--- src/rtl/snow64_pipe_stage_fetch_queue_if.sv ---
`timescale 1ns/1ps
// -----------------------------------------------------------------------------
// snow64_pipe_stage_fetch_queue_if
//
// Bundles the fetch-queue signals: the instruction-cache request/response pair,
// the queue-head handshake toward decode/EX, the EX redirect, the occupancy
// count and the fetch-state debug view.
//
// Handshake (head -> decode/EX): a transfer happens in every cycle where
// out_valid and out_ready are both high. While out_valid is high and out_ready
// is low, out_instr/out_pc hold their values. When out_valid is low,
// out_instr and out_pc are zero.
//
// Modports:
//   master : the fetch stage (drives requests, head, count, fetch_state)
//   slave  : the environment (cache, consumer, redirect source)
// -----------------------------------------------------------------------------
interface snow64_pipe_stage_fetch_queue_if #(
    parameter int WIDTH__INSTR = 32,
    parameter int WIDTH__ADDR  = 64,
    parameter int DEPTH        = 4
);
    localparam int CNT_W = $clog2(DEPTH) + 1;

    logic                    icache_req_valid;
    logic [WIDTH__ADDR-1:0]  icache_req_addr;
    logic                    icache_resp_valid;
    logic [WIDTH__INSTR-1:0] icache_resp_instr;
    logic                    out_valid;
    logic [WIDTH__INSTR-1:0] out_instr;
    logic [WIDTH__ADDR-1:0]  out_pc;
    logic                    out_ready;
    logic                    redirect_valid;
    logic [WIDTH__ADDR-1:0]  redirect_pc;
    logic [CNT_W-1:0]        queue_count;
    logic                    fetch_state;   // 0 = fetching, 1 = halted on control flow

    modport master (
        output icache_req_valid, icache_req_addr,
        input  icache_resp_valid, icache_resp_instr,
        output out_valid, out_instr, out_pc,
        input  out_ready,
        input  redirect_valid, redirect_pc,
        output queue_count, fetch_state
    );

    modport slave (
        input  icache_req_valid, icache_req_addr,
        output icache_resp_valid, icache_resp_instr,
        input  out_valid, out_instr, out_pc,
        output out_ready,
        output redirect_valid, redirect_pc,
        input  queue_count, fetch_state
    );
endinterface

--- src/rtl/snow64_pipe_stage_fetch_queue.sv ---
`timescale 1ns/1ps
// -----------------------------------------------------------------------------
// snow64_pipe_stage_fetch_queue
//
// Fetch front end: requests instructions from the instruction cache, stores
// hits as {pc, instr} pairs in a DEPTH-entry circular queue and presents the
// queue head to decode/EX. Fetch stops after enqueuing an instruction whose
// group field equals CTRL_FLOW_GROUP and restarts on an EX redirect, which
// also flushes the queue.
//
// Ports:
//   clk  : clock, all state updates on posedge
//   rst  : synchronous, active-high reset
//   bus  : snow64_pipe_stage_fetch_queue_if.master
//            icache_req_valid/addr    -> fetch request for fetch_pc
//            icache_resp_valid/instr  <- same-cycle hit and its instruction
//            out_valid/instr/pc       -> queue head (valid/ready handshake)
//            out_ready                <- consumer accepts head
//            redirect_valid/pc        <- EX PC change, highest priority
//            queue_count              -> occupancy
//            fetch_state              -> FSM state (0 fetching, 1 halted)
//
// Configuration macro: SNOW64_FETCH_QUEUE_BYPASS_EN
//   Defined   : a hit arriving while the queue is empty and out_ready is high
//               goes straight to the outputs in the same cycle, not enqueued.
//   Undefined : every instruction passes through the queue (1-cycle latency,
//               no combinational cache-to-output path).
// -----------------------------------------------------------------------------
module snow64_pipe_stage_fetch_queue #(
    parameter int                      WIDTH__INSTR    = 32,
    parameter int                      WIDTH__ADDR     = 64,
    parameter int                      DEPTH           = 4,
    parameter int                      GROUP_LSB       = 28,
    parameter int                      CTRL_FLOW_GROUP = 1,
    parameter logic [WIDTH__ADDR-1:0]  RESET_PC        = '0
) (
    input  logic clk,
    input  logic rst,
    snow64_pipe_stage_fetch_queue_if.master bus
);
    localparam int INSTR_BYTES = WIDTH__INSTR / 8;
    localparam int PTR_W       = $clog2(DEPTH);
    localparam int CNT_W       = PTR_W + 1;

    localparam logic [WIDTH__ADDR-1:0] ADDR_STEP = WIDTH__ADDR'(INSTR_BYTES);
    // Clears the byte-offset bits inside one instruction.
    localparam logic [WIDTH__ADDR-1:0] ADDR_MASK = ~(ADDR_STEP - WIDTH__ADDR'(1));

    typedef enum logic [0:0] {
        ST_FETCH  = 1'b0,
        ST_HALTED = 1'b1
    } state_t;

    state_t                  state_q, state_d;
    logic [WIDTH__ADDR-1:0]  fetch_pc_q, fetch_pc_d;
    logic [PTR_W-1:0]        rd_ptr_q, rd_ptr_d;
    logic [PTR_W-1:0]        wr_ptr_q, wr_ptr_d;
    logic [CNT_W-1:0]        count_q, count_d;
    logic [WIDTH__ADDR-1:0]  pc_mem_q    [DEPTH];
    logic [WIDTH__INSTR-1:0] instr_mem_q [DEPTH];

    logic req_valid;
    logic hit;
    logic resp_is_ctrl;
    logic head_valid;
    logic push;
    logic pop;

    // A full queue blocks the request even if the head pops this cycle.
    assign req_valid    = !rst && (state_q == ST_FETCH) && !bus.redirect_valid
                          && (count_q < CNT_W'(DEPTH));
    assign hit          = req_valid && bus.icache_resp_valid;
    assign resp_is_ctrl = (bus.icache_resp_instr[GROUP_LSB +: 2] == 2'(CTRL_FLOW_GROUP));
    // A redirect hides the head so nothing is consumed in the flush cycle.
    assign head_valid   = !rst && !bus.redirect_valid && (count_q != '0);

    assign bus.icache_req_valid = req_valid;
    assign bus.icache_req_addr  = fetch_pc_q;
    assign bus.queue_count      = count_q;
    assign bus.fetch_state      = state_q;

    // Output selection and push/pop decisions.
    always_comb begin
        bus.out_valid = head_valid;
        bus.out_instr = head_valid ? instr_mem_q[rd_ptr_q] : '0;
        bus.out_pc    = head_valid ? pc_mem_q[rd_ptr_q]    : '0;
        push          = hit;
        pop           = head_valid && bus.out_ready;
`ifdef SNOW64_FETCH_QUEUE_BYPASS_EN
        // Empty queue means head_valid is low, so pop is already 0 here.
        if (hit && (count_q == '0) && bus.out_ready) begin
            bus.out_valid = 1'b1;
            bus.out_instr = bus.icache_resp_instr;
            bus.out_pc    = fetch_pc_q;
            push          = 1'b0;
        end
`endif
    end

    // Next-state logic: FSM, fetch PC, pointers and occupancy.
    always_comb begin
        state_d    = state_q;
        fetch_pc_d = fetch_pc_q;
        rd_ptr_d   = rd_ptr_q;
        wr_ptr_d   = wr_ptr_q;
        count_d    = count_q;

        if (bus.redirect_valid) begin
            state_d    = ST_FETCH;
            fetch_pc_d = bus.redirect_pc & ADDR_MASK;
            rd_ptr_d   = '0;
            wr_ptr_d   = '0;
            count_d    = '0;
        end else begin
            if (hit) begin
                fetch_pc_d = fetch_pc_q + ADDR_STEP;
                if (resp_is_ctrl) begin
                    state_d = ST_HALTED;
                end
            end
            if (push) begin
                wr_ptr_d = wr_ptr_q + PTR_W'(1);
            end
            if (pop) begin
                rd_ptr_d = rd_ptr_q + PTR_W'(1);
            end
            case ({push, pop})
                2'b10:   count_d = count_q + CNT_W'(1);
                2'b01:   count_d = count_q - CNT_W'(1);
                default: count_d = count_q;
            endcase
        end
    end

    always_ff @(posedge clk) begin
        if (rst) begin
            state_q    <= ST_FETCH;
            fetch_pc_q <= RESET_PC;
            rd_ptr_q   <= '0;
            wr_ptr_q   <= '0;
            count_q    <= '0;
        end else begin
            state_q    <= state_d;
            fetch_pc_q <= fetch_pc_d;
            rd_ptr_q   <= rd_ptr_d;
            wr_ptr_q   <= wr_ptr_d;
            count_q    <= count_d;
        end
    end

    // Storage needs no reset: entries are only visible while counted.
    always_ff @(posedge clk) begin
        if (push) begin
            pc_mem_q[wr_ptr_q]    <= fetch_pc_q;
            instr_mem_q[wr_ptr_q] <= bus.icache_resp_instr;
        end
    end

endmodule

--- src/flat_wrapper.sv ---
// flat-port wrapper written by rule: the top's interface ports become plain ports
module snow64_pipe_stage_fetch_queue_flat 
#(
    parameter int                      WIDTH__INSTR    = 32,
    parameter int                      WIDTH__ADDR     = 64,
    parameter int                      DEPTH           = 4,
    parameter int                      GROUP_LSB       = 28,
    parameter int                      CTRL_FLOW_GROUP = 1,
    parameter logic [WIDTH__ADDR-1:0]  RESET_PC        = '0
)
  (clk, rst, bus_icache_req_valid, bus_icache_req_addr, bus_icache_resp_valid, bus_icache_resp_instr, bus_out_valid, bus_out_instr, bus_out_pc, bus_out_ready, bus_redirect_valid, bus_redirect_pc, bus_queue_count, bus_fetch_state);
  snow64_pipe_stage_fetch_queue_if #(.WIDTH__INSTR(WIDTH__INSTR), .WIDTH__ADDR(WIDTH__ADDR), .DEPTH(DEPTH)) bus_i ();
  input  logic clk;
  input  logic rst;
  output wire logic [$bits(bus_i.icache_req_valid)-1:0] bus_icache_req_valid;
  output wire logic [$bits(bus_i.icache_req_addr)-1:0] bus_icache_req_addr;
  input wire logic [$bits(bus_i.icache_resp_valid)-1:0] bus_icache_resp_valid;
  input wire logic [$bits(bus_i.icache_resp_instr)-1:0] bus_icache_resp_instr;
  output wire logic [$bits(bus_i.out_valid)-1:0] bus_out_valid;
  output wire logic [$bits(bus_i.out_instr)-1:0] bus_out_instr;
  output wire logic [$bits(bus_i.out_pc)-1:0] bus_out_pc;
  input wire logic [$bits(bus_i.out_ready)-1:0] bus_out_ready;
  input wire logic [$bits(bus_i.redirect_valid)-1:0] bus_redirect_valid;
  input wire logic [$bits(bus_i.redirect_pc)-1:0] bus_redirect_pc;
  output wire logic [$bits(bus_i.queue_count)-1:0] bus_queue_count;
  output wire logic [$bits(bus_i.fetch_state)-1:0] bus_fetch_state;
  assign bus_icache_req_valid = bus_i.icache_req_valid;
  assign bus_icache_req_addr = bus_i.icache_req_addr;
  assign bus_i.icache_resp_valid = bus_icache_resp_valid;
  assign bus_i.icache_resp_instr = bus_icache_resp_instr;
  assign bus_out_valid = bus_i.out_valid;
  assign bus_out_instr = bus_i.out_instr;
  assign bus_out_pc = bus_i.out_pc;
  assign bus_i.out_ready = bus_out_ready;
  assign bus_i.redirect_valid = bus_redirect_valid;
  assign bus_i.redirect_pc = bus_redirect_pc;
  assign bus_queue_count = bus_i.queue_count;
  assign bus_fetch_state = bus_i.fetch_state;
  snow64_pipe_stage_fetch_queue #(.WIDTH__INSTR(WIDTH__INSTR), .WIDTH__ADDR(WIDTH__ADDR), .DEPTH(DEPTH), .GROUP_LSB(GROUP_LSB), .CTRL_FLOW_GROUP(CTRL_FLOW_GROUP), .RESET_PC(RESET_PC)) u_core (.clk(clk), .rst(rst), .bus(bus_i));
endmodule
--- config.mk ---
export PLATFORM = ihp-sg13g2
export DESIGN_NAME = snow64_pipe_stage_fetch_queue_flat
export DESIGN_NICKNAME = d
export VERILOG_FILES = /design/src/rtl/snow64_pipe_stage_fetch_queue_if.sv /design/src/rtl/snow64_pipe_stage_fetch_queue.sv /design/src/flat_wrapper.sv
export SDC_FILE = /design/constraint.sdc
export NUM_CORES = 1
export LEC_CHECK = 0
export ABC_CLOCK_PERIOD_IN_PS = 2350
export BUFFER_PORTS_ARGS = -buffer_cell sg13g2_buf_4
export CAP_MARGIN = 10
export CORE_MARGIN = 20
export CORE_UTILIZATION = 55
export DETAILED_ROUTE_END_ITERATION = 12
export PLACE_DENSITY_LB_ADDON = 0.2
export SYNTH_ARGS = -nofsm -noshare
export SYNTH_HDL_FRONTEND = slang
export SYNTH_SLANG_ARGS = --single-unit
--- constraint.sdc ---
create_clock -name clk -period 2.35 [get_ports clk]
set_input_delay 0.3525 -clock clk [delete_from_list [all_inputs] [get_ports clk]]
set_output_delay 0.3525 -clock clk [all_outputs]
set_load 0.005 [all_outputs]
==> results of run 1 <==
Yosys cell counts (all sizes together), types with 7 or more instances:
library cell | n | area share [%]
a21oi | 47 | 1.1
a22oi | 19 | 0.51
and2 | 116 | 2.6
and3 | 7 | 0.22
and4 | 9 | 0.33
buf | 210 | 6.3
dfrbpq | 448 | 55
inv | 12 | 0.16
mux2 | 362 | 16
mux4 | 94 | 8.9
nand2 | 93 | 1.7
nand3 | 29 | 0.66
nand4 | 21 | 0.57
nor2 | 34 | 0.62
nor2b | 12 | 0.27
nor3 | 21 | 0.58
nor4 | 12 | 0.54
o21ai | 69 | 1.6
or2 | 10 | 0.23
xnor2 | 14 | 0.51
xor2 | 23 | 0.83
per-layer routing:
layer   part of all wire, %  vias up  track usage [%]
Metal1                    -     7516                -
Metal5                    0        -                0
Metal2                   54     6682             26.1
Metal4                  2.0        0           0.0968
Metal3                   44      221             16.9
registers in the layout (all words and copies together), names as in the netlist, named ones only:
| name | cells |
|---|---|
| u_core.bus.fetch_state | 1 |
| u_core.bus.icache_req_addr | 62 |
| u_core.bus.queue_count | 3 |
| u_core.instr_mem_q | 128 |
| u_core.pc_mem_q | 248 |
| u_core.rd_ptr_q | 2 |
| u_core.wr_ptr_q | 2 |
kinds of logic after synthesis:
group	share of synthesized area, %
AOI/OAI and AO/OA	3.52
xor gates and xnor gates	1.34
buffers and inverters	6.44
DFF	54.7
muxes	25.3
other	0.0362
and+or+nand+nor	8.63
path summary, 6_finish.rpt:
| kind | end | slack [ns] | cells past startpoint |
|---|---|---|---|
| max | bus_out_pc[14] | 0.24 | 9 |
| min | u_core.bus.icache_req_addr[55] | 0.17 | 2 |
| max reg2reg | u_core.bus.icache_req_addr[43] | 0.44 | 6 |
| min reg2reg | u_core.pc_mem_q[2][26] | 0.28 | 2 |
through the flow:
stage / cell area [um^2] / hold slack [ns] / util [%]
final: 49100 / 0.168 / 68.7
after global routing: 49100 / 0.121 / 68.7
after CTS: 49100 / 0.129 / 68.7
after detailed placement: 46300 / 0.277 / 64.9
after global placement: 46300 / 0.271 / 64.9
after floorplan: 43400 / 0.262 / -
worst register-to-register path, stage by stage (launching register included):
cell,delay (ns)
dfrbpq_1,0.28
and4_1,0.33
nand4_1,0.24
nor4_2,0.45
nand4_1,0.25
xor2_1,0.14
o21ai_1,0.09
layout make-up:
class / count / area [um^2] / share of cell area (%)
sequential: 448 / 21900 / 44.7
timing repair buffer: 471 / 5460 / 11.1
inverter: 12 / 65.3 / 0.133
multi-input combinational: 1012 / 15600 / 31.7
clock buffer: 65 / 2750 / 5.61
tie: 452 / 3280 / 6.69
report_power, final:
group,total [uW],switching [uW],internal [uW]
registers,11400,255,11200
clock network,5830,2110,3720
logic,1260,508,750
==> results.ini, run 1 <==
[setup_path]
crit_type = primary input to output pin
timing.rr.start = u_core.bus.icache_req_addr[4]
cp_num_buf_inv = 6
cp-end-kind = output pin
worstPathRequired_ns = 2.00
slowest_delay_ns = 0.24
critPathMaxFanout = 8
cpLargestDelayFamily = buffers and inverters
critPathLaunch = bus_redirect_valid
arrival_ns = 1.76
start_kind = primary input
cp_slowest_cell = nand2_1
critical_path.cell_chain = buf_4 > inv_1 > nand2_1 > nor2_1 > buf_8 > buf_1 > buf_1 > and2_1 > buf_4

[route]
vias = 14400
wl_metal3_um = 34600
detail_route.first_pass.iterations = 4
wirelength_um = 78600
dr_wl_metal4_um = 1570
initialDrtViolationCount = 621
drtAntennaViolNets = 0
vias_per_cell = 5.86
drc = 0
wl_metal2_um = 42500
wl_per_cell_um = 32.0

[synthesis]
syn_inst = 1684
yosysUniqueCellTypes = 36
syn_area_per_cell_um2 = 23.8
ys_seq_area_share_pct = 54.7
synth-seq-cells = 448
yosysWarnings = 1
syn_area_um2 = 40100
synth_ff_type = dfrbpq_1

[final_layout]
drive_above_1_share_pct = 15.6
nets = 2563
layout.cells.non_filler = 2460
layout-area-overhead-vs-synth_pct = 22.3
final_cell_mix = dfrbpq_1, tiehi, mux2_1, buf_4, buf_1
nFillCells = 3061
antenna_cells = 0

[grt]
grt_pass1_wl_um = 119000
grt_pass1_vias = 15600
grt_use_total_pct = 10.5
grt_max_degree = 9
antenna_found_initial = 0
overflow = 0

[sta]
slew_violations = 0
setup_ws_ns = 0.236
max_freq_mhz = 473
tns_ns = 0
grt_setup_unrepaired = no
period_minus_slack_ns = 2.11
finalSetupViolations = 0
relSlewSlack_pct = 77.5
period_share_pct = 90.0
tightestPinTransition_ns = 0.563
drv_fanout = 0
clock_skew_ns = 0.0124
final_hold_viol_count = 0

[die]
start_util_pct = 56.2
ios = 267
taps = 0
rows = 70
fp.dieArea_um2 = 96100
fp.dieH_um = 310
fp.dieW_um = 310
core_region_area_um2 = 71400

[pwr]
p_per_area_nw_per_um2 = 378
vdd_drop_max_mv = 7.01
p_leak_uw = 1.77
finalPower_uw = 18500

[clock_tree]
cts_buffer_depth = 3
clkTransAtPathRegs_ns = 0.03
clk_latency_ns = 0.35
root_buffer = buf_8
htree_levels = 3
cts_resized = 0
cts_buffers = 65
hold_buffers = 0
cts_tree = done
cts.sinks = 448
cts_setup_buffers = 0

[worst_hold_path]
min_path_type = primary input to register
min_from = rst

[place]
port_buffers = 260
gp_congestion = 0.557
dp_hpwl_um = 61900
placed_cells = 2395
post-place-ws_ns = 0.243

[outcome]
outcome = completed

[job]
maxCapViolCount = 0

Note: power is estimated with default switching activity, not from simulation.
==> inputs of run 2 (changes only) <==
Settings changed: ABC_CLOCK_PERIOD_IN_PS 2350 to 2700, CTS_CLUSTER_DIAMETER set to 50.
Clock period 2.35 ns to 2.7 ns, I/O delays scaled along.
==> results.ini, run 2 (synthesized netlist as in run 1, its figures left out) <==
[final_layout]
final_core_util_pct = 71.6
antenna_cells = 0
regMostFlops = u_core.pc_mem_q
nets = 2580
layout-area-overhead-vs-synth_pct = 27.5
final_cell_mix = dfrbpq_1, tiehi, mux2_1, buf_4, buf_1
drive_above_1_share_pct = 16.9
largest_reg_flops = 248

[clock_tree]
cts.sinks = 448
cts_tree = done
cts_buffers = 86
hold_buffers = 0
root_buffer = buf_8
clk_latency_ns = 0.41
htree_levels = 4
clkTransAtPathRegs_ns = 0.02
cts_setup_buffers = 0
cts_buffer_depth = 3
cts_resized = 0

[place]
port_buffers = 260
dp_hpwl_um = 61800
gp_congestion = 0.555

[route]
vias_per_cell = 5.85
vias = 14800
detail_route.first_pass.iterations = 4
wirelength_um = 81200
initialDrtViolationCount = 605
drc = 0
drtAntennaViolNets = 0
wl_per_cell_um = 32.1

[pwr]
pwr-share-clk_pct = 42.1
p_leak_uw = 1.69
vdd_drop_max_mv = 13.5
p_comb_share_pct = 5.7
p_switching_uw = 3070
swShare_pct = 16.1
p_int_uw = 16100
pwr-share-seq_pct = 52.1
p_per_area_nw_per_um2 = 374

[outcome]
outcome = finished with violations
violations = max-fanout violations

[worst_hold_path]
min_path_type = primary input to register

[die]
fp.dieW_um = 310
start_util_pct = 56.2
ios = 267
fp.dieH_um = 310
fp.dieArea_um2 = 96100
taps = 0
core_region_area_um2 = 71400
rows = 70

[sta]
tns_ns = 0
period_share_pct = 86.6
slew_violations = 0
clock_skew_ns = 0.00737
finalSetupViolations = 0
max_freq_mhz = 428
final_hold_viol_count = 0
tightestPinTransition_ns = 0.544
grt_setup_unrepaired = no
relSlewSlack_pct = 78.3
drv_fanout = 1
period_minus_slack_ns = 2.34

[setup_path]
crit_type = primary input to output pin
cp-end-kind = output pin
worstPathRequired_ns = 2.30
arrival_ns = 1.93
critPathMaxFanout = 8
start_kind = primary input

[job]
maxCapViolCount = 0

[grt]
grt_use_total_pct = 10.9
grt_max_degree = 17
grt_pass1_wl_um = 122000
grt_pass1_vias = 15700
overflow = 0
antenna_found_initial = 0

==> run 2: changes by cell type in the layout (fill, tap and decap cells not counted), sizes merged <==
cell and change:
buf +40, inv +27
==> run 2: worst paths after layout <==
kind | startpoint | end | slack, ns | depth (start not counted)
worst max-delay path | rst | bus_out_instr[29] | 0.36 | 8
worst max register to register | u_core.bus.icache_req_addr[9] | u_core.bus.icache_req_addr[60] | 0.55 | 7
worst min register to register | u_core.pc_mem_q[3][57] | u_core.pc_mem_q[3][57] | 0.28 | 2
worst min-delay path | bus_redirect_pc[50] | u_core.bus.icache_req_addr[50] | 0.16 | 3
==> run 2: power groups by stage <==
stage | registers [uW] | logic, uW | clock network [uW]
detailed placement | 10000 | 1070 | 0
finish | 9970 | 1100 | 8060
global route | 10000 | 1190 | 8360
global placement | 10000 | 1050 | 0
floorplan | 9930 | 811 | 0
CTS | 9970 | 1090 | 8090
==> run 2: metal layers <==
metal / vias up / wire length (um) / global-route usage, % / share of wire (%)
Metal5: - / 8 / 0 / 0.0099
Metal4: 2 / 1670 / 0.198 / 2.1
Metal1: 7599 / - / - / -
Metal2: 6946 / 44400 / 27.4 / 55
Metal3: 236 / 35100 / 17.0 / 43
==> run 2: cell type report <==
| class | instances | area [um^2] |
|---|---|---|
| clock buffer | 109 | 4750 |
| clock inverter | 27 | 198 |
| fill | 2922 | 20300 |
| inverter | 12 | 65.3 |
| multi-input combinational | 1012 | 15600 |
| sequential | 448 | 21900 |
| tie | 452 | 3280 |
| timing repair buffer | 467 | 5330 |
==> run 2: through the flow <==
stage                     hold slack, ns  instances  cell area [um^2]  setup WS (ns)  power [uW]
final                              0.159       2527             51100          0.362       19100
after detailed placement           0.278       2391             46200          0.317       11100
after floorplan                    0.262       2134             43400           1.15       10700
after global placement             0.271       2391             46200          0.357       11100
after CTS                          0.115       2527             51100          0.259       19200
after global routing               0.123       2527             51100          0.159       19600
==> run 2: worst max-delay path, stage by stage <==
cell and delay (ns):
buf_4 0.07, inv_1 0.11, nand2_1 0.26, nor2_1 0.31
buf_1 0.26, buf_1 0.25, and2_1 0.16, buf_4 0.10
==> inputs of run 3 (changes only) <==
==> constraint.sdc (replaced) <==
create_clock -name clk -period 2.7 [get_ports clk]
set_input_delay 0.54 -clock clk [delete_from_list [all_inputs] [get_ports clk]]
set_output_delay 0.54 -clock clk [all_outputs]
set_load 0.005 [all_outputs]
==> results.ini, run 3 (synthesized netlist as in run 1, its figures left out) <==
[outcome]
outcome = finished with violations
violations = max-fanout violations

[die]
rows = 70
core_region_area_um2 = 71400
taps = 0
start_util_pct = 56.2
fp.dieW_um = 310
fp.dieArea_um2 = 96100
ios = 267
fp.dieH_um = 310

[route]
dr_wl_metal4_um = 2260
wirelength_um = 80600
detail_route.first_pass.iterations = 5
wl_metal3_um = 35200
initialDrtViolationCount = 753
wl_per_cell_um = 32.0
vias_per_cell = 5.84
wl_metal2_um = 43100
drc = 0
vias = 14700
drtAntennaViolNets = 0

[pwr]
p_leak_uw = 1.71
finalPower_uw = 19000
p_per_area_nw_per_um2 = 373
vdd_drop_max_mv = 5.87

[setup_path]
worst_r2r_path_depth = 7
crit_type = register to output pin
crit-reg2reg-capture = u_core.bus.icache_req_addr[60]
worstPathRequired_ns = 2.16
cp_num_buf_inv = 4
cp-end-kind = output pin
crit_cells = 6
r2r_slack_ns = 0.54
start_kind = register
critPathMaxFanout = 8
cp_slowest_cell = mux4_1
arrival_ns = 1.79
critical_path.cell_chain = buf_4 > buf_2 > buf_1 > mux4_1 > and2_1 > buf_4
critPathMostFrequentCell = buf_4
crit_end = bus_out_pc[4]
cpLargestDelayFamily = buffers and inverters
slowest_delay_ns = 0.30
timing.rr.start = u_core.bus.icache_req_addr[8]

[sta]
clock_skew_ns = 0.00783
slew_violations = 0
final_hold_viol_count = 0
relSlewSlack_pct = 77.2
period_share_pct = 86.3
period_minus_slack_ns = 2.33
tightestPinTransition_ns = 0.572
drv_fanout = 1
finalSetupViolations = 0
tns_ns = 0
max_freq_mhz = 429
grt_setup_unrepaired = no

[clock_tree]
clk_latency_ns = 0.41
cts.sinks = 448
cts_buffer_depth = 3
cts_buffers = 85
cts_setup_buffers = 0
cts_tree = done
clkTransAtPathRegs_ns = 0.02
htree_levels = 4
cts_resized = 0
root_buffer = buf_8
hold_buffers = 0

[job]
maxCapViolCount = 0

[place]
gp_congestion = 0.551
port_buffers = 260
dp_hpwl_um = 62200

[final_layout]
regMostFlops = u_core.pc_mem_q
layout-area-overhead-vs-synth_pct = 27.3
antenna_cells = 0
nFillCells = 2868
largest_reg_flops = 248
nets = 2571
final_cell_mix = dfrbpq_1, tiehi, mux2_1, buf_4, buf_1
drive_above_1_share_pct = 16.9

[grt]
grt_pass1_vias = 15800
grt_pass1_wl_um = 122000
overflow = 0
grt_use_total_pct = 10.8
grt_max_degree = 17
antenna_found_initial = 0

[worst_hold_path]
min_path_type = register to register

[run 3: cell types whose count changed in the layout (fill, tap and decap cells not counted), sizes merged]
cell	delta
inv	-2
buf	-10
[run 3: worst min-delay path: cells and delay by family, from the launching register on]
kind             cells  cell delay [ns]
AO/OA/AOI/OAI        1             0.04
flip-flops           1             0.17
AND/OR/NAND/NOR      1             0.03
[run 3: layout make-up]
class,count,area [um^2],share of cell area (%)
Clock inverter,25,180,0.352
Timing Repair Buffer,459,5310,10.4
Multi-Input combinational cell,1012,15600,30.5
Clock buffer,107,4700,9.21
Inverter,12,65.3,0.128
Sequential cell,448,21900,43.0
Tie cell,452,3280,6.43
[run 3: through the flow]
stage          cell area (um^2)  util (%)  instances  hold WS, ns  setup WS (ns)
3_5_place_dp              46200      64.7       2383        0.277          0.343
6_report                  51000      71.5       2515        0.283          0.370
2_1_floorplan             43400         -       2134        0.262          0.886
5_1_grt                   51000      71.5       2515        0.252          0.216
3_3_place_gp              46200      64.7       2383        0.271          0.313
4_1_cts                   51000      71.5       2515        0.252          0.298
[run 3: worst min path at each step]
stage	from	to	slack, ns	cells past startpoint
global route	bus_redirect_pc[48]	u_core.bus.icache_req_addr[48]	0.25	3
floorplan	u_core.pc_mem_q[1][22]	u_core.pc_mem_q[1][22]	0.26	2
finish	u_core.pc_mem_q[1][22]	u_core.pc_mem_q[1][22]	0.28	2
CTS	bus_redirect_pc[48]	u_core.bus.icache_req_addr[48]	0.25	3
global placement	u_core.pc_mem_q[1][31]	u_core.pc_mem_q[1][31]	0.27	2
detailed placement	u_core.pc_mem_q[3][31]	u_core.pc_mem_q[3][31]	0.28	2
[run 3: routing by layer]
layer   part of all wire, %  up-vias  global-route usage (%)
Metal1                    -     7586                       -
Metal2                   53     6807                    27.1
Metal3                   44      290                    16.8
Metal4                  2.8        0                   0.246
Metal5                    0        -                       0
[run 3: power by group]
| part | switching, uW | internal, uW |
|---|---|---|
| Clock | 2360 | 5600 |
| Sequential | 226 | 9740 |
| Combinational | 452 | 651 |
